## src/rtl/otp_pkg.sv

```systemverilog
// otp_pkg: shared widths, LFSR constants, FSM state type and LFSR step function
package otp_pkg;
  localparam int DATA_W = 8;
  localparam int IDX_W = 4;
  localparam int DEPTH = 2 ** IDX_W;
  localparam logic [7:0] LFSR_SEED = 8'h01;
  localparam logic [7:0] LFSR_TAPS = 8'hB8;
  typedef logic [DATA_W-1:0] data_t;
  typedef logic [IDX_W-1:0] idx_t;
  typedef logic [IDX_W:0] cnt_t;
  typedef logic [7:0] lfsr_t;
  typedef enum logic {FILL, RUN} state_t;
  // Fibonacci step: shift left, feedback is the parity of the tapped bits
  function automatic lfsr_t lfsr_next(input lfsr_t s);
    return {s[6:0], ^(s & LFSR_TAPS)};
  endfunction
endpackage

```

## src/rtl/otp_lfsr.sv

```systemverilog
// otp_lfsr: 8-bit Fibonacci pad generator
//   clk, rst_n : clock, async active-low reset (loads LFSR_SEED)
//   adv        : step to the next state this cycle
//   q          : current LFSR state (the next pad)
module otp_lfsr
  import otp_pkg::*;
(
  input  logic  clk,
  input  logic  rst_n,
  input  logic  adv,
  output lfsr_t q
);
  always_ff @(posedge clk or negedge rst_n)
    if (!rst_n) q <= LFSR_SEED;
    else if (adv) q <= lfsr_next(q);
endmodule

```

## src/rtl/otp_decryptor.sv

```systemverilog
// otp_decryptor: one-time-pad receiver with a 16-slot pad store refilled in ring order
//   clk, rst_n           : clock, async active-low reset
//   ena                  : freezes all state when low
//   ct_valid/ct_ready    : ciphertext handshake, ct_data byte with ct_index pad slot
//   pt_valid/pt_ready    : plaintext handshake, pt_data, pt_index echo, pt_err on pad reuse
//   pads_ready           : initial fill done
//   pads_avail           : count of unconsumed slots
//   reuse_err            : sticky pad-reuse flag
module otp_decryptor
  import otp_pkg::*;
(
  input  logic  clk,
  input  logic  rst_n,
  input  logic  ena,
  input  logic  ct_valid,
  output logic  ct_ready,
  input  data_t ct_data,
  input  idx_t  ct_index,
  output logic  pt_valid,
  input  logic  pt_ready,
  output data_t pt_data,
  output idx_t  pt_index,
  output logic  pt_err,
  output logic  pads_ready,
  output cnt_t  pads_avail,
  output logic  reuse_err
);
  state_t state;
  idx_t fill_ptr, refill_ptr, wr_ptr;
  data_t mem [DEPTH];
  logic [DEPTH-1:0] consumed, consumed_nxt;
  lfsr_t lfsr;
  logic fill_we, refill_we, adv, accept, reuse;
  cnt_t avail_nxt;

  otp_lfsr u_lfsr (.clk(clk), .rst_n(rst_n), .adv(adv), .q(lfsr));

  assign ct_ready = (state == RUN) & ena & (~pt_valid | pt_ready);
  assign accept = ct_valid & ct_ready;
  assign reuse = consumed[ct_index];
  assign fill_we = ena & (state == FILL);
  assign refill_we = ena & (state == RUN) & consumed[refill_ptr];
  assign adv = fill_we | refill_we;
  assign wr_ptr = fill_we ? fill_ptr : refill_ptr;

  // A refill only clears a slot that is already consumed, so an accept on the
  // same slot is a reuse and never sets the bit: the two updates cannot collide.
  always_comb begin
    consumed_nxt = consumed;
    if (adv) consumed_nxt[wr_ptr] = 1'b0;
    if (accept & ~reuse) consumed_nxt[ct_index] = 1'b1;
    avail_nxt = cnt_t'(DEPTH);
    for (int i = 0; i < DEPTH; i++) avail_nxt = avail_nxt - cnt_t'(consumed_nxt[i]);
  end

  // Pad storage needs no reset: every slot is written during FILL before it can be read.
  always_ff @(posedge clk)
    if (adv) mem[wr_ptr] <= lfsr;

  always_ff @(posedge clk or negedge rst_n)
    if (!rst_n) begin
      state <= FILL;
      fill_ptr <= '0;
      refill_ptr <= '0;
      consumed <= '1;
      pads_ready <= 1'b0;
      pads_avail <= '0;
      pt_valid <= 1'b0;
      pt_data <= '0;
      pt_index <= '0;
      pt_err <= 1'b0;
      reuse_err <= 1'b0;
    end else begin
      consumed <= consumed_nxt;
      pads_avail <= avail_nxt;
      if (fill_we) begin
        fill_ptr <= fill_ptr + 1'b1;
        if (fill_ptr == idx_t'(DEPTH - 1)) begin
          state <= RUN;
          pads_ready <= 1'b1;
        end
      end
      if (refill_we) refill_ptr <= refill_ptr + 1'b1;
      if (accept) begin
        pt_valid <= 1'b1;
        pt_data <= reuse ? '0 : ct_data ^ mem[ct_index];
        pt_index <= ct_index;
        pt_err <= reuse;
        if (reuse) reuse_err <= 1'b1;
      end else if (ena & pt_ready) pt_valid <= 1'b0;
    end
endmodule

```

## config.mk

```make
export PLATFORM = ihp-sg13g2
export DESIGN_NAME = otp_decryptor
export DESIGN_NICKNAME = d
export VERILOG_FILES = /design/src/rtl/otp_pkg.sv /design/src/rtl/otp_lfsr.sv /design/src/rtl/otp_decryptor.sv
export SDC_FILE = /design/constraint.sdc
export NUM_CORES = 1
export LEC_CHECK = 0
export BUFFER_PORTS_ARGS = -buffer_cell sg13g2_buf_4
export CAP_MARGIN = 20
export CORE_MARGIN = 18
export CORE_UTILIZATION = 53
export CTS_BUF_LIST = sg13g2_buf_8 sg13g2_buf_16
export DETAILED_ROUTE_END_ITERATION = 8
export GPL_TIMING_DRIVEN = 0
export PLACE_DENSITY = 0.83
export SYNTH_ARGS = -nofsm -noshare
export SYNTH_HDL_FRONTEND = slang
export SYNTH_HIERARCHICAL = 1
export SYNTH_SLANG_ARGS = --single-unit
```

## constraint.sdc

```tcl
create_clock -name clk -period 4.3 [get_ports clk]
set_input_delay 0 -clock clk [delete_from_list [all_inputs] [get_ports clk]]
set_output_delay 0 -clock clk [all_outputs]
set_load 0.05 [all_outputs]
```

## ihp-sg13g2_excerpts/config.mk

```make
# From ihp-sg13g2/config.mk (excerpt)
# A value set with ?= is a default, which the design's own settings replace.
export DONT_USE_CELLS += \
sg13g2_lgcp_1 \
sg13g2_sighold \
sg13g2_slgcp_1 \
sg13g2_dfrbp_2
export MIN_ROUTING_LAYER    ?= Metal2
export MAX_ROUTING_LAYER    ?= Metal5
```

## ihp-sg13g2_excerpts/tech.lef

```lef
# From ihp-sg13g2/lef/sg13g2_tech.lef (excerpt)
LAYER Metal1
  TYPE ROUTING ;
  DIRECTION HORIZONTAL ;
  PITCH 0.42 ;
  WIDTH 0.16 ;
END Metal1
LAYER Metal2
  TYPE ROUTING ;
  DIRECTION VERTICAL ;
  PITCH 0.48 ;
  WIDTH 0.20 ;
END Metal2
LAYER Metal3
  TYPE ROUTING ;
  DIRECTION HORIZONTAL ;
  PITCH 0.42 ;
  WIDTH 0.20 ;
END Metal3
LAYER Metal4
  TYPE ROUTING ;
  DIRECTION VERTICAL ;
  PITCH 0.48 ;
  WIDTH 0.20 ;
END Metal4
LAYER Metal5
  TYPE ROUTING ;
  DIRECTION HORIZONTAL ;
  PITCH 0.42 ;
  WIDTH 0.20 ;
END Metal5
# From ihp-sg13g2/lef/sg13g2_stdcell.lef (excerpt)
SITE CoreSite
  CLASS CORE ;
  SIZE 0.48 BY 3.78 ;
END CoreSite
```

## ihp-sg13g2_excerpts/setRC.tcl

```tcl
# From ihp-sg13g2/setRC.tcl (excerpt)
# kohm/um and pF/um, for estimates until the routed wires are extracted.
set_layer_rc -layer Metal2 -resistance 2.53519E-03 -capacitance 1.69121E-04
set_layer_rc -layer Metal3 -resistance 1.54329E-03 -capacitance 1.82832E-04
set_layer_rc -layer Metal4 -resistance 6.31424E-04 -capacitance 1.66454E-04
set_layer_rc -layer Metal5 -resistance 6.84051E-04 -capacitance 8.57431E-05
set_wire_rc -signal -resistance 2.07259E-03 -capacitance 1.73072E-04
set_wire_rc -clock -resistance 2.48603E-03 -capacitance 1.44812E-04
```

## ihp-sg13g2_excerpts/cells.lib

```liberty
/* Parts of the Liberty data used for synthesis and timing (excerpt, values as in the source). It
   holds, for a selection of cell families, the type with the most total area after synthesis of the
   first run. Some cells of the worst setup path after synthesis of the first run are included. Some
   of that path's arcs have their delay table, with only the index points near the path's slews and
   loads. Where several tables fit an arc's edges, the slowest sets its delay; tables that set no
   delay on this path are left out. Everything else is left out. */
/* ihp-sg13g2/lib/sg13g2_stdcell_typ_1p20V_25C.lib */
library (sg13g2_stdcell_typ_1p20V_25C) {
  delay_model : table_lookup;
  capacitive_load_unit (1,pf);
  leakage_power_unit : "1pW";
  time_unit : "1ns";
  voltage_unit : "1V";
  nom_temperature : 25;
  nom_voltage : 1.2;
  operating_conditions (sg13g2_stdcell_typ_1p20V_25C) {
    process : 1;
    temperature : 25;
    voltage : 1.2;
  }
  lu_table_template (TIMING_DELAY_7x7ds1) {
    variable_1 : input_net_transition;
    variable_2 : total_output_net_capacitance;
  }
  cell (sg13g2_a221oi_1) {
    area : 14.5152;
    pin (Y) {
      direction : "output";
      function : "!((A1*A2)+(B1*B2)+C1)";
      max_capacitance : 0.3;
      timing () {
        related_pin : "B1";
        timing_sense : negative_unate;
        timing_type : combinational;
        when : "(A1 * !A2 * B2 * !C1)";
        cell_rise (TIMING_DELAY_7x7ds1) {
          index_1 ("0.0186, 0.0966");
          index_2 ("0.001, 0.0234, 0.039");
          values ( \
            "0.0954356, 0.296232, 0.433787", \
            "0.122105, 0.32595, 0.464102" \
          );
        }
      }
    }
    pin (A1) {
      direction : "input";
      capacitance : 0.00296655;
    }
    pin (A2) {
      direction : "input";
      capacitance : 0.00300247;
    }
    pin (B1) {
      direction : "input";
      capacitance : 0.00292453;
    }
    pin (B2) {
      direction : "input";
      capacitance : 0.00302059;
    }
    pin (C1) {
      direction : "input";
      capacitance : 0.0028559;
    }
  }
  cell (sg13g2_buf_4) {
    area : 14.5152;
    pin (X) {
      direction : "output";
      function : "A";
      max_capacitance : 1.2;
      timing () {
        related_pin : "A";
        timing_sense : positive_unate;
        timing_type : combinational;
        cell_fall (TIMING_DELAY_7x7ds1) {
          index_1 ("0.0186, 0.0966");
          index_2 ("0.001, 0.0936, 0.156");
          values ( \
            "0.0624446, 0.126646, 0.162059", \
            "0.0998451, 0.165055, 0.200625" \
          );
        }
      }
    }
    pin (A) {
      direction : "input";
      capacitance : 0.00370215;
    }
  }
  cell (sg13g2_dfrbpq_1) {
    area : 48.9888;
    cell_leakage_power : 510.516;
    pin (Q) {
      direction : "output";
      function : "IQ";
      max_capacitance : 0.3;
    }
    pin (CLK) {
      direction : "input";
      capacitance : 0.00276968;
    }
    pin (D) {
      direction : "input";
      capacitance : 0.00141962;
    }
    pin (RESET_B) {
      direction : "input";
      capacitance : 0.00508666;
    }
    ff (IQ,IQN) {
      clear : "RESET_B'";
      clocked_on : "CLK";
      next_state : "D";
    }
  }
  cell (sg13g2_mux2_1) {
    area : 18.144;
    cell_leakage_power : 246.339;
    pin (X) {
      direction : "output";
      function : "(!S*A0)+(S*A1)";
      max_capacitance : 0.3;
    }
    pin (A0) {
      direction : "input";
      capacitance : 0.00278055;
    }
    pin (A1) {
      direction : "input";
      capacitance : 0.00288461;
    }
    pin (S) {
      direction : "input";
      capacitance : 0.00505031;
    }
  }
  cell (sg13g2_o21ai_1) {
    area : 9.072;
    pin (Y) {
      direction : "output";
      function : "!((A1+A2)*B1)";
      max_capacitance : 0.3;
      timing () {
        related_pin : "A2";
        timing_sense : negative_unate;
        timing_type : combinational;
        cell_fall (TIMING_DELAY_7x7ds1) {
          index_1 ("0.0966, 0.174");
          index_2 ("0.001, 0.0234");
          values ( \
            "0.0625656, 0.168741", \
            "0.0752713, 0.197652" \
          );
        }
      }
    }
    pin (A1) {
      direction : "input";
      capacitance : 0.00337155;
    }
    pin (A2) {
      direction : "input";
      capacitance : 0.0033406;
    }
    pin (B1) {
      direction : "input";
      capacitance : 0.00320963;
    }
  }
  cell (sg13g2_xnor2_1) {
    area : 14.5152;
    cell_leakage_power : 194.767;
    pin (Y) {
      direction : "output";
      function : "!(A^B)";
      max_capacitance : 0.3;
      timing () {
        related_pin : "B";
        timing_sense : positive_unate;
        timing_type : combinational;
        when : "A";
        cell_fall (TIMING_DELAY_7x7ds1) {
          index_1 ("0.0186, 0.0966");
          index_2 ("0.001, 0.0234, 0.039");
          values ( \
            "0.0719399, 0.16319, 0.226812", \
            "0.103958, 0.197621, 0.261463" \
          );
        }
      }
    }
    pin (A) {
      direction : "input";
      capacitance : 0.00562179;
    }
    pin (B) {
      direction : "input";
      capacitance : 0.00508831;
    }
  }
}
```

# Cells and area after synthesis of the first run, for the excerpt's cell types
synth_cells_by_type:
  columns: ["cell_type", "count", "total_area_um2"]
  rows:
  - ["dfrbpq_1", 181, 8867.0]
  - ["mux2_1", 147, 2667.2]
  - ["xnor2_1", 32, 464.5]
  - ["o21ai_1", 44, 399.2]
  - ["buf_4", 10, 145.2]
  - ["a221oi_1", 7, 101.6]
  - ["other types (34)", 369, 4795.2]
  - ["total", 790, 17439.8]

# Worst setup path after synthesis of the first run, arc by arc
# OpenSTA, ideal clock, no wires.
synth_launch:
  kind: "flip-flop to flip-flop"
  launch_clock_arrival_ns: 0.0000
synth_arcs:
  columns: ["cell_type", "pins", "edge_in_out", "input_slew_ns", "load_pF", "cell_delay_ns"]
  rows:
  - ["dfrbpq_1", "CLK->Q", "rise->rise", 0.0000, 0.0673, 0.3347]
  - ["buf_16", "A->X", "rise->rise", 0.2792, 0.0311, 0.1485]
  - ["nand2b_1", "A_N->Y", "rise->rise", 0.0341, 0.0039, 0.0671]
  - ["buf_4", "A->X", "rise->rise", 0.0302, 0.0291, 0.1000]
  - ["mux2_1", "S->X", "rise->fall", 0.0462, 0.0036, 0.1579]
  - ["buf_4", "A->X", "fall->fall", 0.0370, 0.0221, 0.0860]
  - ["nand3b_1", "A_N->Y", "fall->fall", 0.0323, 0.0082, 0.1263]
  - ["o21ai_1", "A2->Y", "fall->rise", 0.1044, 0.0031, 0.1056]
  - ["nand4_1", "D->Y", "rise->fall", 0.0798, 0.0055, 0.1393]
  - ["and3_2", "C->X", "fall->fall", 0.1056, 0.0082, 0.1371]
  - ["or4_1", "B->X", "fall->fall", 0.0318, 0.0036, 0.1957]
  - ["buf_4", "A->X", "fall->fall", 0.0439, 0.0199, 0.0878]
  - ["and3_2", "C->X", "fall->fall", 0.0310, 0.0078, 0.0984]
  - ["xor2_1", "B->X", "fall->fall", 0.0298, 0.0051, 0.0965]
  - ["xnor2_1", "B->Y", "fall->fall", 0.0543, 0.0193, 0.1619]
  - ["nand2b_2", "A_N->Y", "fall->fall", 0.1325, 0.0082, 0.1509]
  - ["or3_1", "B->X", "fall->fall", 0.0421, 0.0030, 0.1432]
  - ["a221oi_1", "A2->Y", "fall->rise", 0.0353, 0.0035, 0.1476]
  - ["o21ai_1", "A2->Y", "rise->fall", 0.1148, 0.0029, 0.0750]
  - ["a221oi_1", "B1->Y", "fall->rise", 0.0574, 0.0014, 0.1124]
synth_path_end:
  arrival_ns: 2.6719
  t_required_ns: 4.1614
  slack_ns: 1.4895

==> metrics.txt, run 1 <==
post-synth cell types 40; Fin Clk Skew 8.32 ps; Final Hold Viols 0; outcome finished with violations; GRT overflow 0; Layout Nets 1076; post-detail-place hpwl 24000 um; Hold Path Class in2reg; initial core utilization 0.542; HP Start ct_index[0]; post_cts resized 0; Rel. slew slack 0.797; Post-Syn Area 0.0174 sq mm; Ant. Diodes 0; cell taking the most area after synthesis dfrbpq_1; pin count of the biggest net entering global routing 17; Slew @ Worst Pin 509 ps; Clock Pin Slew Worst Setup and Hold Paths 30 ps; overall routing resource usage 0.0947; routed vias 6751; warnings from Yosys 4; mean post-synth cell area 22.1 sq um; GPL Wtd Cong 0.491; CP Launch Type flop; Hold Buf Count CTS 17; final worst path period share 0.849; Overall Power 0.00840 W; First-pass DRT Iterations 4; first-pass GRT wire length 51600 um; Crit. Startpoint refill_ptr[1]; Final Max Slew Viols 0; IO Count 39; Max clock buf depth 3; CTS tree done; Critical Path AT 3880 ps; Core ar. 0.0321 sq mm; pins over their fanout limit 1; most instantiated library cell after synthesis dfrbpq_1; initial antenna violation count 0; fillcell total 1387; WL per Instance 31.2 um; Tapcell Cnt 0; row cnt 47; # DRC 0; CTS Buf Count 49; CP Class reg2reg; Synth Instances 790; DRT antenna net count 0; Area growth syn-to-layout 20.3%; #FFs+latches synth 181; clk sinks 181; Period minus WS final 3650 ps; Critical Path RT 4530 ps; Power Density 400 mW/mm^2; largest fanout on the critical path 8; 1st-iter DRT viols 331; sequential area share after synthesis 0.508; die area 0.0473 sq mm; height of the die 217 um; Leakage Power 869 nW; Final setup viols 0; H-tree Lvls 5; area share of the largest cell type after synthesis 0.508; prevailing post-synth register cell dfrbpq_1; Core Util, Final 0.653; RR Startpoint refill_ptr[1]; CTS Root Cell buf_8; routed wire length 33300 um; ratio of cells with drive above 1 in the final layout 0.115; most instantiated cells after synthesis dfrbpq_1 (181), mux2_1 (147), buf_1 (51), mux4_1 (47), nand2_1 (45); Post-CTS Setup Inserts 0; largest cells by area after synthesis dfrbpq_1 (51%), mux2_1 (15%), mux4_1 (10%); Die X 217 um; f_max 274 MHz; VDD IR max 9.71 mV; CP endpoint kind flop; TNS Setup 0 ps; failing checks max-fanout violations; Port Buffers 34; RSZ-0062 raised after global routing no; Clock Latency Late Sink 380 ps; Max-Cap Viols 0; vias per cell 6.32; vias in the first global route 7189
-- power by group --
part	internal [W]	total (W)	switching, W
Sequential	0.00328	0.00354	0.000263
Combinational	0.00153	0.00321	0.00168
Clock	0.00111	0.00165	0.000541
-- cell usage in the layout, fill, tap and decap left out, drive strengths merged --
cell         instances
nand3b               7
buf                201
nor2                25
or4                  3
a221oi               7
nor2b               16
tiehi              128
dfrbpq             181
mux4                47
or2                 17
nand3               18
nand2b              15
xor2                 7
mux2               150
or3                  6
a21oi               12
nand4               12
nor3                14
o21ai               44
nor4                 1
and4                 2
and2                 7
a22oi                6
a21o                 8
dlygate4sd3         17
and3                 3
xnor2               32
inv                 37
nand2               45
-- stage by stage --
| step | instance area [sq um] | std cells | setup slack (ps) | hold WS, ps |
|---|---|---|---|---|
| finish | 21000 | 1068 | 648 | 45.3 |
| detailed placement | 19100 | 991 | 748 | 226 |
| global placement | 18900 | 951 | 1370 | 217 |
| global route | 21000 | 1068 | 460 | 41.0 |
| floorplan | 18400 | 917 | 1490 | 97.0 |
| CTS | 21000 | 1068 | 700 | 13.2 |
-- registers in the layout (all words and copies together) (netlist names) --
register / count
pt_index: 4
pt_err: 1
u_lfsr/q: 8
mem: 128
fill_ptr: 4
pt_data: 8
pads_ready: 1
consumed: 16
refill_ptr: 4
reuse_err: 1
pt_valid: 1
pads_avail: 5
-- worst max-delay path, cell delays in order, from the launching register on --
cell,delay (ps)
dfrbpq_1,200
buf_4,110
buf_1,170
nor2b_1,90
a221oi_1,200
a221oi_1,150
buf_4,110
buf_1,140
nor3_2,130
buf_4,120
buf_1,310
a21oi_1,140
a21oi_1,170
or4_1,140
buf_4,100
and3_2,150
xor2_1,120
xnor2_1,210
nand2b_2,180
or3_1,160
a221oi_1,160
o21ai_1,90
a221oi_1,140
-- cell families after synthesis --
| logic type | synth area share |
|---|---|
| other | 0.000416 |
| and+or+nand+nor | 0.100 |
| xor gates and xnor gates | 0.0325 |
| muxes | 0.259 |
| AOI/OAI and AO/OA | 0.0446 |
| DFF | 0.508 |
| buffers and inverters | 0.0548 |
-- worst paths after layout --
kind | cells after the start | slack, ps | end
max reg2reg | 22 | 650 | pads_avail[3]
min reg2reg | 2 | 290 | reuse_err
min in group asynchronous | 3 | 350 | consumed[3]
max in group asynchronous | 5 | 3330 | consumed[13]
max | 22 | 650 | pads_avail[3]
min | 4 | 50 | consumed[5]
-- area by class of cell --
| type | instances | area [sq um] | share of cell area |
|---|---|---|---|
| sequential | 181 | 8870 | 0.422 |
| multi-input combinational | 504 | 7610 | 0.363 |
| clock buffer | 49 | 1500 | 0.0717 |
| timing repair buffer | 91 | 1060 | 0.0506 |
| tie | 128 | 929 | 0.0443 |
| buffer | 78 | 815 | 0.0388 |
| inverter | 26 | 142 | 0.00674 |
| clock inverter | 11 | 59.9 | 0.00285 |
-- metal layers --
layer / share of wire / routed length (um) / vias to the layer above / GRT usage
Metal5: 0 / 0 / - / 0
Metal4: 0.031 / 1030 / 0 / 0.00223
Metal3: 0.44 / 14600 / 173 / 0.149
Metal2: 0.53 / 17600 / 3164 / 0.238
Metal1: - / - / 3414 / -
Power figures use the tool's default switching activity.
==> run 2: changes to the inputs <==
Settings changed: PLACE_DENSITY 0.83 to 0.86.
Clock period 4.3 ns to 3.3 ns, I/O delays scaled along.
==> metrics.txt, run 2 (same netlist as run 1, synthesis figures left out) <==
CP max-delay cell a221oi_1; instance count on the critical path 21 (-4.5%); Core Util, Final 0.657 (+0.00418); max FFs per register 128 (unchanged); biggest regs mem x128, consumed x16; WL Metal2 17600 um (-0.15%); Leakage Power 862 nW (-0.80%); Clock Latency Late Sink 370 ps (about the same); flop2flop setup slack 160 ps (-490 ps); Worst path max stage delay 230 ps (-80 ps); CTS Root Cell buf_8; top sig layer Metal5; Final Hold Viols 0 (unchanged); largest fanout on the critical path 8 (unchanged); First-pass DRT Iterations 5 (+1); CP endpoint kind flop; outcome finished with violations; ratio of cells with drive above 1 in the final layout 0.127 (+0.0117); clk sinks 181 (unchanged); failing checks max-fanout violations; Power Density 525 mW/mm^2 (+31%); Hold Path Class in2reg; Tapcell Cnt 0 (unchanged); WL per Instance 31.6 um (+1.4%); most used cell, CP a221oi_1; 1st-iter DRT viols 338 (+2.1%); row cnt 47 (unchanged); R2R cell count 21 (-4.5%); Final Max Slew Viols 0 (unchanged); GRT overflow 0 (unchanged); Cells on Worst Hold Path 4 (unchanged); Overall Power 0.0111 W (+32%); wire length on Metal4 1210 um (+17%); routed wire length 34100 um (+2.5%); initial antenna violation count 0 (unchanged); final worst path period share 0.952 (+0.103); Slew @ Worst Pin 537 ps (+28.5 ps); crit-path cells buf_8 > buf_2 > and2_2 > a221oi_1 > a221oi_1 > buf_4 > buf_2 > or2_1 > nand4_1 > buf_2 > and3_2 > or4_1 > buf_4 > and3_2 > xor2_1 > xnor2_1 > nand2b_2 > or3_1 > a221oi_1 > o21ai_1 > a221oi_1; H-tree Lvls 5 (unchanged); Max clock buf depth 3 (unchanged); Fin Clk Skew 11.7 ps (+3.34 ps); Metal3 wire len 15300 um (+4.5%); GPL Wtd Cong 0.476 (-3.2%); routed vias 6981 (+3.4%); CP delay by family, top simple AND/OR/NAND/NOR gates; CTS Buf Count 49 (unchanged); initial core utilization 0.542 (unchanged); Die X 217 um (unchanged); Rel. slew slack 0.786 (-0.0114); post-detail-place hpwl 23600 um (-1.6%); overall routing resource usage 0.0954 (+0.000671); f_max 318 MHz (+16%); Period minus WS final 3140 ps (-510 ps); commonest non-fill, non-tap cell in the layout dfrbpq_1; Crit Reg-Reg Endpoint pads_avail[3]; CTS tree done; die area 0.0473 sq mm (unchanged); VDD IR max 10.7 mV (+10%); Critical Path RT 3520 ps (-1010 ps); CP Launch Type flop; DRT antenna net count 0 (unchanged); RR Startpoint refill_ptr[2]; IO Count 39 (unchanged); Area growth syn-to-layout 21.1%; HP Start ct_index[0]; first-pass GRT wire length 51500 um (-0.34%); vias per cell 6.46 (+2.3%); Max-Cap Viols 0 (unchanged); most frequent cells in the layout dfrbpq_1 (180), mux2_1 (147), tiehi (128), buf_1 (93), mux4_1 (47); Ant. Diodes 0 (unchanged); CP Class reg2reg; pins over their fanout limit 1 (unchanged); Critical Path AT 3370 ps (-510 ps); vias in the first global route 7172 (-0.24%); Core ar. 0.0321 sq mm (unchanged); Clock Pin Slew Worst Setup and Hold Paths 30 ps (about the same); Worst Hold End consumed[5]; height of the die 217 um (unchanged); Biggest register mem; # DRC 0 (unchanged); pin count of the biggest net entering global routing 17 (unchanged); Bufs and invs on worst path 6 (-1); Layout Nets 1088 (+1.1%); Final setup viols 0 (unchanged); Port Buffers 34 (unchanged)
## run 2: repair_timing
| action | CTS | global route |
|---|---|---|
| setup buffers | 2 | 11 |
| endpoints found under the hold margin | 23 | 0 |
| setup endpoints to repair | 4 | 2 |
| resized for setup | 3 | 9 |
| pin swaps | 2 | 14 |
| hold buffers | 17 | 0 |
## run 2: how the worst max path moves through the flow
stage / slack, ps / from / end
6_report: 160 / refill_ptr[2] / pads_avail[3]
5_1_grt: -20 / pads_ready / pads_avail[3]
4_1_cts: 20 / refill_ptr[1] / pads_avail[3]
3_5_place_dp: -330 / refill_ptr[2] / pads_avail[3]
3_3_place_gp: 360 / pads_ready / pads_avail[3]
2_1_floorplan: 490 / pads_ready / pads_avail[3]
## run 2: worst register-to-register path, stage delays in order, from the launching register on
cell      delay, ps
dfrbpq_1        210
buf_8            90
buf_2           110
and2_2          140
a221oi_1        100
a221oi_1        230
buf_4           160
buf_2           110
or2_1           110
nand4_1         120
buf_2           120
and3_2          110
or4_1           200
buf_4           100
and3_2          100
xor2_1          110
xnor2_1         150
nand2b_2        150
or3_1           150
a221oi_1        170
o21ai_1         100
a221oi_1        160
## run 2: area by class of cell
class                   instances  area [sq um]
clock inverters                11          59.9
flip-flops and latches        181          8870
multi-input cells             504          7620
inverters                      26           142
fillers                      1389         11000
clock buffers                  49          1500
plain buffers                  78           815
tie cells                     128           929
repair buffers                103          1180
## run 2: metrics by stage
stage / setup WS [ps] / hold WS, ps / area [sq um] / std cells / setup TNS, ps
6_report: 157 / 80.7 / 21100 / 1080 / 0
3_5_place_dp: -335 / 224 / 19100 / 990 / -521
2_1_floorplan: 490 / 97.0 / 18400 / 917 / 0
3_3_place_gp: 357 / 215 / 18900 / 951 / 0
4_1_cts: 18.4 / 25.9 / 21000 / 1069 / 0
5_1_grt: -17.0 / 63.0 / 21100 / 1080 / -17.0
## run 2: per-layer routing
layer,GRT usage,vias to the layer above
Metal5,0,-
Metal4,0.000928,10
Metal3,0.155,230
Metal2,0.234,3293
Metal1,-,3448
## run 2: power breakdown
part	switching (W)	total [W]	internal, W
clock network	0.000716	0.00216	0.00145
registers	0.000337	0.00461	0.00427
logic	0.00221	0.00432	0.00211
==> run 3: changes to the inputs <==
Settings changed: CORE_MARGIN 18 to 25.
==> metrics.txt, run 3 (same netlist as run 1, synthesis figures left out) <==
outcome finished with violations; failing checks max-fanout violations; vias per cell 6.37 (-1.5%); Final setup viols 0 (unchanged); CP max-delay cell dfrbpq_2; routed wire length 35200 um (+3.1%); Power Density 524 mW/mm^2 (-0.20%); WL per Instance 32.6 um (+3.2%); GPL Wtd Cong 0.485 (+2.0%); Metal3 wire len 15300 um (+0.30%); row cnt 47 (unchanged); pins over their fanout limit 1 (unchanged); die area 0.0535 sq mm (+13%); commonest non-fill, non-tap cell in the layout dfrbpq_1; Hold Path Class in2async; vias in the first global route 7176 (+0.056%); NetSw 0.00326 W (about the same); height of the die 231 um (+6.4%); initial antenna violation count 0 (unchanged); Rel. slew slack 0.795 (+0.00942); Tapcell Cnt 0 (unchanged); post-detail-place hpwl 24200 um (+2.2%); Port Buffers 34 (unchanged); area occupied by multi-input gates 0.00762 sq mm (about the same); clk sinks 181 (unchanged); Finished Cell Area 0.0211 sq mm (unchanged); Sw Ratio 0.295 (+0.000384); biggest regs mem x128, consumed x16; Critical Path AT 3360 ps (about the same); Hold Worst Slack 23.1 ps (-57.6 ps); fillcell total 1361 (-2.0%); Int Power 0.00780 W (-0.25%); Die X 231 um (+6.4%); Register Area 0.00887 sq mm (unchanged); largest fanout on the critical path 8 (unchanged); Worst path max stage delay 200 ps (-30 ps); WL Metal2 18700 um (+6.5%); 1st-iter DRT viols 424 (+25%); Final Max Slew Viols 0 (unchanged); Clock Latency Late Sink 370 ps (about the same); Biggest register mem; post-placement cell area 0.0191 sq mm (unchanged); IO Count 39 (unchanged); CTS Buf Count 49 (unchanged); most used cell, CP buf_2; f_max 320 MHz (+0.42%); Logic pwr share 0.387 (-0.002); ratio of cells with drive above 1 in the final layout 0.127 (about the same); Period minus WS final 3130 ps (-13.2 ps); CTS Root Cell buf_8; Core ar. 0.0321 sq mm (unchanged); first-pass GRT wire length 53200 um (+3.4%); initial core utilization 0.542 (unchanged); pin count of the biggest net entering global routing 17 (unchanged); Ant. Diodes 0 (unchanged); Max-Cap Viols 0 (unchanged); most frequent cells in the layout dfrbpq_1 (180), mux2_1 (147), tiehi (128), buf_1 (92); flop2flop setup slack 170 ps (about the same); Clock Pin Slew Worst Setup and Hold Paths 30 ps (about the same); CP Class reg2reg; CP endpoint kind flop; routed vias 6873 (-1.5%); Max clock buf depth 3 (unchanged); final worst path period share 0.948 (-0.00401); CP Launch Type flop; TNS Setup 0 ps (unchanged); H-tree Lvls 5 (unchanged); max FFs per register 128 (unchanged); Layout Nets 1087 (-0.092%); wire length on Metal4 1080 um (-11%); # DRC 0 (unchanged); Critical Path RT 3530 ps (about the same); Slew @ Worst Pin 514 ps (-23.6 ps); Fin Clk Skew 5.32 ps (-6.34 ps); Clk pwr share 0.195 (about the same); Area growth syn-to-layout 21.1% (unchanged); overall routing resource usage 0.0870 (-0.00840); Final Hold Viols 0 (unchanged); crit-path cells buf_16 > buf_2 > nand2b_1 > buf_4 > buf_8 > buf_2 > mux2_2 > nand3_1 > o21ai_1 > buf_2 > xnor2_1 > xnor2_1 > xnor2_1 > buf_2 > or2_1 > nand4_1 > a21o_1 > buf_2 > xor2_1 > or3_1 > a221oi_1 > o21ai_1 > a221oi_1; CTS tree done; fraction of power consumed by sequential logic 0.418 (+0.003); First-pass DRT Iterations 5 (unchanged); DRT antenna net count 0 (unchanged); GRT overflow 0 (unchanged); VDD IR max 11.5 mV (+7.4%); Leakage Power 868 nW (+0.69%)
==> run 3: final timing paths <==
kind / start / endpoint / cells after the start
max: pads_ready / pads_avail[3] / 23
min: rst_n / refill_ptr[2] / 2
max reg2reg: pads_ready / pads_avail[3] / 23
min reg2reg: reuse_err / reuse_err / 2
max in group asynchronous: rst_n / consumed[9] / 4
min in group clk: ct_index[1] / consumed[5] / 4
==> run 3: final cells by class <==
cell class / instances / share of cell area
Sequential cell: 181 / 0.420
Multi-Input combinational cell: 504 / 0.361
Clock buffer: 49 / 0.0712
Timing Repair Buffer: 102 / 0.0560
Tie cell: 128 / 0.0440
Buffer: 78 / 0.0386
Inverter: 26 / 0.00670
Clock inverter: 11 / 0.00283
==> run 3: through the flow <==
step | setup slack (ps) | util | instances | power (W)
6_report | 171 | 0.657 | 1079 | 0.0111
5_1_grt | -19.5 | 0.657 | 1079 | 0.0116
3_3_place_gp | 375 | 0.586 | 951 | 0.00847
2_1_floorplan | 490 | - | 917 | 0.00774
4_1_cts | 2.74 | 0.653 | 1068 | 0.0109
3_5_place_dp | -288 | 0.595 | 990 | 0.00865
==> run 3: worst max-delay path: cells and delay by family, from the launching register on <==
family	cells	cell delay, ps
AOI/OAI and AO/OA	5	660
xor gates and xnor gates	4	480
buffers and inverters	8	840
DFF	1	200
muxes	1	200
and+or+nand+nor	5	620
==> run 3: timing repair <==
item	CTS	global route
endpoints found under the setup margin	4	4
hold buffers	16	0
pin swaps	1	7
setup buffers	2	11
gates resized for setup	3	12
hold endpoints to repair	20	0
==> run 3: power by group through the flow <==
stage               clock (W)  combinational, W  sequential [W]
floorplan                   0           0.00311         0.00463
global placement            0           0.00389         0.00458
detailed placement          0           0.00403         0.00462
CTS                   0.00216           0.00416         0.00462
global route          0.00227           0.00469         0.00468
finish                0.00216           0.00428         0.00462
==> run 3: layer usage <==
layer   up-vias  part of all wire  GRT usage
Metal2     3249              0.53      0.219
Metal1     3438                 -          -
Metal5        -           0.00048          0
Metal3      184              0.44      0.136
Metal4        2             0.031    0.00225
